File: config.mk
export PLATFORM = ihp-sg13g2
export DESIGN_NAME = s2p_param
export DESIGN_NICKNAME = d
export VERILOG_FILES = /design/src/rtl/s2p_param.sv
export SDC_FILE = /design/constraint.sdc
export NUM_CORES = 1
export LEC_CHECK = 0
export BUFFER_PORTS_ARGS = -buffer_cell sg13g2_buf_4
export CAP_MARGIN = 20
export CORE_AREA = 18 18 81 84
export DETAILED_ROUTE_END_ITERATION = 8
export DIE_AREA = 0 0 99 102
export SLEW_MARGIN = 5
export SYNTH_ARGS = -nofsm -noshare
export SYNTH_HDL_FRONTEND = slang
export SYNTH_SLANG_ARGS = --single-unit
File: constraint.sdc
create_clock -name CLK -period 2.3 [get_ports CLK]
set_input_delay 0.575 -clock CLK [delete_from_list [all_inputs] [get_ports CLK]]
set_output_delay 0.575 -clock CLK [all_outputs]
set_load 0.02 [all_outputs]
File: src/rtl/s2p_param.sv
// Parametrised serial-to-parallel converter with a ready/ack holding register and sticky overrun.
// Optional feature macro: S2P_PARITY_EN (appends one even-parity bit per frame and drives PERR).
module s2p_param #(
    parameter int WIDTH     = 8,
    parameter bit MSB_FIRST = 1'b1,
    localparam int CW       = $clog2(WIDTH + 1)
) (
    input  logic             CLK,
    input  logic             CLR,
    input  logic             D,
    input  logic             DV,
    input  logic             SYNC,
    input  logic             ACK,
    output logic [WIDTH-1:0] Q,
    output logic             DR,
    output logic             OVR,
    output logic [CW-1:0]    CNT,
    output logic             PERR
);

`ifdef S2P_PARITY_EN
    localparam int N = WIDTH + 1;
`else
    localparam int N = WIDTH;
`endif
    localparam logic [CW-1:0] LAST = CW'(N - 1);

    logic [WIDTH-1:0] r_sr;
    logic [CW-1:0]    r_cnt;
    logic [WIDTH-1:0] r_q;
    logic             r_dr;
    logic             r_ovr;

    logic [WIDTH-1:0] w_sr_shift;
    logic [CW-1:0]    w_pos;
    logic             w_last;
    logic             w_data_bit;
    logic [WIDTH-1:0] w_word;
    logic             w_load;
    logic             w_drop;
    logic [CW-1:0]    w_cnt_next;

    generate
        if (MSB_FIRST) begin : g_msb
            assign w_sr_shift = {r_sr[WIDTH-2:0], D};
        end else begin : g_lsb
            assign w_sr_shift = {D, r_sr[WIDTH-1:1]};
        end
    endgenerate

    // SYNC makes the current bit (if any) position 0 of a fresh frame.
    assign w_pos  = SYNC ? '0 : r_cnt;
    assign w_last = DV && (w_pos == LAST);

`ifdef S2P_PARITY_EN
    // The trailing parity bit is checked but never shifted into the word.
    assign w_data_bit = DV && (w_pos != CW'(WIDTH));
    assign w_word     = r_sr;
`else
    assign w_data_bit = DV;
    assign w_word     = w_sr_shift;
`endif

    assign w_load = w_last && (!r_dr || ACK);
    assign w_drop = w_last && r_dr && !ACK;

    always_comb begin
        w_cnt_next = r_cnt;
        if (DV) begin
            w_cnt_next = w_last ? '0 : w_pos + 1'b1;
        end else if (SYNC) begin
            w_cnt_next = '0;
        end
    end

    always_ff @(posedge CLK or negedge CLR) begin
        if (!CLR) begin
            r_sr  <= '0;
            r_cnt <= '0;
            r_q   <= '0;
            r_dr  <= 1'b0;
            r_ovr <= 1'b0;
        end else begin
            r_cnt <= w_cnt_next;
            if (w_data_bit) begin
                r_sr <= w_sr_shift;
            end
            if (w_load) begin
                r_q  <= w_word;
                r_dr <= 1'b1;
            end else if (ACK) begin
                r_dr <= 1'b0;
            end
            if (w_drop) begin
                r_ovr <= 1'b1;
            end
        end
    end

`ifdef S2P_PARITY_EN
    logic r_perr;

    always_ff @(posedge CLK or negedge CLR) begin
        if (!CLR) begin
            r_perr <= 1'b0;
        end else if (w_load) begin
            r_perr <= (^r_sr) ^ D;
        end
    end

    assign PERR = r_perr;
`else
    assign PERR = 1'b0;
`endif

    assign Q   = r_q;
    assign DR  = r_dr;
    assign OVR = r_ovr;
    assign CNT = r_cnt;

endmodule
== Word-level counts from Yosys, hierarchy flattened ==
Index checks and enable logic that the tools add are counted.
Storage, ports and cells
  output and inout port bits: 15
  word-level logic and storage cells: 20
  register bits after elaboration: 21
  input bits: 6
Operators by class
  mux-type cells: 5
  add/subtract/negate cells: 1
  equal/unequal tests: 1
  reduce and logical (&&, ||, !) cells: 8
Operators by type and width (count)
  4-bit two-way mux: 3
  4-bit by 1-bit adder with 4-bit output, second input constant: 1
  4-bit by 3-bit == test with 1-bit output, second input constant: 1
  1-bit logical AND: 4
  1-bit logical NOT: 2
  1-bit two-way mux: 2
  2-bit nonzero test: 1
  1-bit logical OR: 1

== Depth between registers and ports, before layout ==
Gate-level depths: netlist (run 1).
  depth in word-level cells: 5
  gate-level depth with buffers: 4
  depth with buffers taken out: 3

== Least setup slack after synthesis (run 1) ==
Ideal clock, no wire load.
  path type: in2reg
  start: input DV
  end: register r_q[0], in the netlist Q[0]
  path buffers: 0
  setup slack: 0.839 ns
  required time: 2.178 ns
  cell stages on the path: 3
  library setup time: 0.122 ns
  data arrival time: 1.339 ns
  cells stage by stage: nand4_1 -> nor4_2 -> mux2_1
Between the ends
  longest elaborated chain between the ends: 2
RTL lines
  from (decl): RTL line 11  | input logic DV,
  1-bit logical AND: RTL line 53  | assign w_last = DV && (w_pos == LAST);
  1-bit logical AND: RTL line 64  | assign w_load = w_last && (!r_dr || ACK);
  to (signal assigned): RTL line 89  | r_q <= w_word;
  to (decl): RTL line 30  | logic [WIDTH-1:0] r_q;
No other way between the ends.
A chain may end at the register's enable or synchronous reset.

== Final worst setup path (run 1) ==
  start: input DV
  end: register r_q[6], in the netlist Q[6]
The elaborated chain is that of the path after synthesis.

==> run_results.csv, run 1 <==
group,metric,value,unit
status,outcome,"finished, final reports clean",
clock_network,hold_buffers,0,
floorplanning,nWellTaps,0,
clock_network,clockRootBuffer,"buf_2",
placement,gp_congestion,0.496,
routing,wl_per_cell,26.0,um
clock_network,cts_setup_buffers,0,
placement,hpwl,1690,um
critical_path,cp-endpoint,"Q[6]$_DFFE_PN0P_",
routing,drtAntennaViolNets,0,
sta,hold_viol_final,0,
layout,areaGrowthSynthToFinish,23.5,%
sta,rsz0062_at_grt,"false",
layout,antenna_cells,0,
routing,drtIter0Drc,26,
clock_network,tritoncts,"done",
global_route,grt_pass1_wl,3680,um
clock_network,htree_levels,2,
critical_path,slowest_delay,0.46,ns
layout,fin_cells,84,
sta,worstMarginPinSlew,0.483,ns
critical_path,critPathBufInv,1,
routing,dr.pass1.iters,4,
layout,fillers,238,
sta,fin_crit_sh,0.645,
clock_network,cts_resized,0,
power_and_ir_drop,p_leak,145,nW
global_route,grt_use_total,0.0356,
floorplanning,die-area,10100,um2
yosys,syn_inst,55,
layout,fin_nets,89,
sta,fin_setup_tns,0,ns
clock_network,clk_pin_slew,0.06,ns
hold_path,min_path_type,"reg2reg",
clock_network,cts_buffer_depth,2,
yosys,yosys-top-cells-count,"21 x dfrbpq_1, 15 x mux2_1",
global_route,grt_start_max_net_pins,9,
critical_path,path_cells,"buf_4, nand4_1, nor4_2, mux2_1",
layout,stdcell_area,1850,um2
yosys,synth_area_leader_cell,"dfrbpq_1",
yosys,syn-num-nets,61,
yosys,netlist_top_cells_area,"dfrbpq_1 69%, mux2_1 18%, xor2_1 1.9%, nor4_2 1.5%, nor2b_1 1.2%",
layout,drive_above_1_share,0.298,
yosys,ys_types,17,
power_and_ir_drop,pwr_density_cell,405,nW/um2
critical_path,rr_worst_depth,3,
placement,placed_area,1790,um2
yosys,synth_most_common_cell,"dfrbpq_1",
yosys,yosys_register_bits,21,
clock_network,clk_latency,0.19,ns
placement,io_buffers,19,
critical_path,startpoint_type,"input port",
critical_path,reg2reg_from,"CNT[0]$_DFF_PN0_",
floorplanning,start_util,0.373,
floorplanning,pin_count,21,
sta,drv_fanout,0,
critical_path,critPathArrivalTime,1.56,ns
yosys,seq_area_frac_synth,0.687,
flow_run,drv_cap,0,
critical_path,crit_slowest_cell,"nor4_2",
floorplanning,core-area,4010,um2
global_route,gr-total-overflow,0,
sta,fin_crit,1.48,ns
critical_path,crit_start,"DV",
routing,route.detailed.drc,0,
power_and_ir_drop,ir_worst_vdd,3.49,mV
clock_network,tritoncts.num_buffers,5,
routing,drt_wl_total,2180,um
routing,vias,461,
clock_network,cts_sinks,21,
floorplanning,dieHeight,102,um
global_route,antenna_found_initial,0,
critical_path,r2r_setup_slack,1.03,ns
placement,place_inst,76,
yosys,synth_top_area_share,0.687,
sta,max_slew_margin,0.807,
yosys,netlist_area,1500,um2
critical_path,critPathRequiredTime,2.38,ns
floorplanning,rows,17,
routing,routed_via_density,5.49,
layout,multi_input_area,446,um2
yosys,synthFlopType,"dfrbpq_1",
critical_path,cp_num_cells,4,
layout,register_area,1030,um2
sta,setup_viol,0,
sta,slew_violations,0,
critical_path,crit_fanout,8,
global_route,grt_pass1_vias,548,
critical_path,end_kind,"flop",
critical_path,crit_family,"simple AND/OR/NAND/NOR gates",
yosys,synth-warning-count,1,
sta,fmax,674,MHz
sta,fin_skew,0.00626,ns
floorplanning,die_x,99,um
critical_path,path_class,"in2reg",
critical_path,r2r-end,"Q[6]$_DFFE_PN0P_",
yosys,syn_avg_cell_area,27.2,um2
## how the worst min path moves through the flow
stage / cells past startpoint / slack (ns) / to / from
6_report: 1 / 0.30 / OVR$_DFFE_PN0P_ / OVR$_DFFE_PN0P_
5_1_grt: 1 / 0.32 / OVR$_DFFE_PN0P_ / OVR$_DFFE_PN0P_
4_1_cts: 1 / 0.30 / OVR$_DFFE_PN0P_ / OVR$_DFFE_PN0P_
3_5_place_dp: 1 / 0.29 / OVR$_DFFE_PN0P_ / OVR$_DFFE_PN0P_
3_3_place_gp: 1 / 0.28 / OVR$_DFFE_PN0P_ / OVR$_DFFE_PN0P_
2_1_floorplan: 1 / 0.30 / Q[7]$_DFFE_PN0P_ / r_sr[6]$_DFFE_PN0P_
## where the power goes
part,switching [mW],internal [mW]
Sequential,0.0189,0.543
Clock,0.0758,0.0473
Combinational,0.0253,0.0384
## layout by cell type, fill, tap and decap left out
cell type,count
or2_1,1
xor2_1,2
mux2_1,15
nor3_1,1
a21o_1,1
nor2_1,2
and2_1,1
tielo,1
nor2b_1,2
buf_2,5
nand3_1,1
nand2_1,1
nand2b_1,1
inv_1,3
xnor2_1,1
dfrbpq_1,21
buf_4,19
nand4_1,1
buf_1,4
nor4_2,1
## routing by layer
metal	GRT usage	wire length [um]	vias up
Metal1	-	-	260
Metal5	0	0	-
Metal2	0.0827	1220	197
Metal4	0	7	0
Metal3	0.0613	951	4
## cell families (layout without fill, tap and decap cells)
| logic type | count (synthesis) | count (layout) | synth area share |
|---|---|---|---|
| and+or+nand+nor | 12 | 12 | 0.0788 |
| AOI/OAI and AO/OA | 1 | 1 | 0.00848 |
| buffers and inverters | 2 | 31 | 0.00970 |
| xor gates and xnor gates | 3 | 3 | 0.0291 |
| other | 1 | 1 | 0.00485 |
| muxes | 15 | 15 | 0.182 |
| DFF | 21 | 21 | 0.687 |
## sequential cells by signal, summed over array words and instances, names as in the netlist
register,flops
r_sr,7
OVR,1
Q,8
DR,1
CNT,4
## stage by stage
stage / util / setup WS (ns) / power [mW] / hold WS (ns)
2_1_floorplan: - / 0.839 / 0.601 / 0.299
3_3_place_gp: 0.446 / 0.615 / 0.634 / 0.278
3_5_place_dp: 0.446 / 0.608 / 0.636 / 0.285
4_1_cts: 0.461 / 0.811 / 0.755 / 0.302
5_1_grt: 0.461 / 0.750 / 0.781 / 0.321
6_report: 0.461 / 0.815 / 0.749 / 0.299
## layout make-up
type                    count  share of cell area
multi-input cells          31               0.241
clock buffers               5              0.0245
flip-flops and latches     21               0.556
tie cells                   1             0.00393
clock inverters             3             0.00883
repair buffers             23               0.165
Power figures use the tool's default switching activity.
==> inputs of run 2 (changes only) <==
- clock period: 2.3 -> 1.3 ns (I/O delays scaled with it)
==> run_results.csv, run 2 (synthesis gave the netlist of run 1 again) <==
group,metric,value,unit
routing,dr.pass1.iters,3,
layout,areaGrowthSynthToFinish,23.6,%
sta,layout_setup_ws,0.217,ns
clock_network,clockRootBuffer,"buf_2",
global_route,grt_use_total,0.0349,
critical_path,path_cells,"nand4_1, nor4_2, buf_2, mux2_1",
sta,fin_crit_sh,0.833,
hold_path,min_path_type,"in2reg",
sta,slew_violations,0,
critical_path,critPathRequiredTime,1.39,ns
status,outcome,"finished, final reports clean",
placement,place_inst,76,
power_and_ir_drop,pwr_density_cell,719,nW/um2
routing,drtIter0Drc,14,
power_and_ir_drop,power_switching_share,0.165,
placement,gp_congestion,0.496,
clock_network,clk_pin_slew,0.07,ns
placement,hpwl,1650,um
critical_path,reg2reg_from,"CNT[0]$_DFF_PN0_",
clock_network,cts_setup_buffers,0,
layout,antenna_cells,0,
sta,fin_setup_tns,0,ns
floorplanning,rows,17,
floorplanning,nWellTaps,0,
critical_path,crit_slowest_cell,"dfrbpq_1",
clock_network,htree_levels,2,
floorplanning,dieHeight,102,um
clock_network,cts_buffer_depth,2,
power_and_ir_drop,p_int,1.11,mW
critical_path,end_kind,"flop",
clock_network,hold_buffers,0,
global_route,grt_start_max_net_pins,9,
critical_path,crit_start,"CNT[0]$_DFF_PN0_",
routing,vias,467,
sta,hold_viol_final,0,
sta,fin_skew,0.00637,ns
routing,routed_via_density,5.56,
power_and_ir_drop,p_switching,219,uW
global_route,antenna_found_initial,0,
global_route,grt_pass1_wl,3590,um
power_and_ir_drop,p_leak,145,nW
clock_network,tritoncts,"done",
critical_path,critPathArrivalTime,1.17,ns
sta,rsz0062_at_grt,"false",
layout,stdcell_area,1850,um2
routing,drt_wl_total,2190,um
routing,route.detailed.drc,0,
critical_path,cp-endpoint,"Q[6]$_DFFE_PN0P_",
power_and_ir_drop,clkPwrFrac,0.169,
layout,drive_above_1_share,0.310,
routing,wl_metal4,0,um
sta,fin_crit,1.08,ns
critical_path,rr_worst_depth,4,
power_and_ir_drop,combPwrFrac,0.084,
routing,wl_metal2,1170,um
critical_path,slowest_delay,0.24,ns
hold_path,hp-start,"SYNC",
sta,fmax,924,MHz
critical_path,r2r_setup_slack,0.22,ns
critical_path,critPathBufInv,1,
global_route,gr-total-overflow,0,
power_and_ir_drop,ir_worst_vdd,4.98,mV
routing,drtAntennaViolNets,0,
clock_network,tritoncts.num_buffers,5,
placement,io_buffers,19,
power_and_ir_drop,seqPwrFrac,0.747,
routing,routed-wl-metal3,1020,um
placement,placed_area,1790,um2
floorplanning,start_util,0.373,
layout,mostFrequentLayoutCells,"21 x dfrbpq_1, 19 x buf_4, 15 x mux2_1",
layout,largest_register_ffs,8,
sta,setup_viol,0,
placement,preCtsSetupSlack,0.0679,ns
sta,worstMarginPinSlew,0.230,ns
floorplanning,core-area,4010,um2
sta,drv_fanout,0,
critical_path,path_class,"reg2reg",
critical_path,startpoint_type,"flop",
critical_path,crit_fanout,8,
clock_network,clk_latency,0.20,ns
sta,max_slew_margin,0.908,
clock_network,cts_sinks,21,
floorplanning,pin_count,21,
global_route,grt_pass1_vias,544,
layout,mostFrequentLayoutCell,"dfrbpq_1",
critical_path,crit_family,"simple AND/OR/NAND/NOR gates",
layout,fin_nets,89,
routing,wl_per_cell,26.0,um
layout,fin_cells,84,
flow_run,drv_cap,0,
floorplanning,die-area,10100,um2
critical_path,cp_num_cells,4,
critical_path,r2r-end,"Q[6]$_DFFE_PN0P_",
clock_network,cts_resized,0,
floorplanning,die_x,99,um
-- run 2: cell count changes in the layout (fill, tap and decap cells not counted) --
| cell | before | now |
|---|---|---|
| buf_2 | 5 | 6 |
| buf_1 | 4 | 3 |
-- run 2: layout make-up --
| cell class | count | area [um2] |
|---|---|---|
| fillers | 238 | 2160 |
| flip-flops and latches | 21 | 1030 |
| multi-input cells | 31 | 446 |
| repair buffers | 23 | 307 |
| clock buffers | 5 | 45.4 |
| clock inverters | 3 | 16.3 |
| tie cells | 1 | 7.26 |
-- run 2: worst reg2reg max path, stage by stage, from the launching register on --
cell      delay, ns
dfrbpq_1       0.24
nand4_1        0.21
nor4_2         0.15
buf_2          0.18
mux2_1         0.19
-- run 2: through the flow --
stage,utilization,hold WS [ns],power [mW]
after floorplan,-,0.299,1.06
after global placement,0.446,0.278,1.12
after detailed placement,0.446,0.282,1.12
after CTS,0.462,0.268,1.34
after global routing,0.462,0.245,1.39
final,0.462,0.277,1.33
-- run 2: power by group through the flow --
stage / sequential (mW) / clock, mW / combinational [mW]
final: 0.994 / 0.226 / 0.112
after global routing: 1.00 / 0.265 / 0.122
after CTS: 0.996 / 0.234 / 0.114
after detailed placement: 1.01 / 0 / 0.113
after global placement: 1.01 / 0 / 0.111
after floorplan: 1.01 / 0 / 0.0496
-- run 2: worst min-delay path by stage --
stage	end	cells after the start	slack, ns
final	CNT[1]$_DFF_PN0_	2	0.28
after global routing	CNT[2]$_DFF_PN0_	2	0.25
after global placement	OVR$_DFFE_PN0P_	1	0.28
after CTS	CNT[1]$_DFF_PN0_	2	0.27
after detailed placement	OVR$_DFFE_PN0P_	1	0.28
after floorplan	Q[7]$_DFFE_PN0P_	1	0.30
-- run 2: per-layer routing --
layer   track usage  vias to the layer above  share of wire
Metal1            -                      260              -
Metal2       0.0790                      207           0.53
Metal3       0.0621                        0           0.47
Metal4            0                        0              0
Metal5            0                        -              0
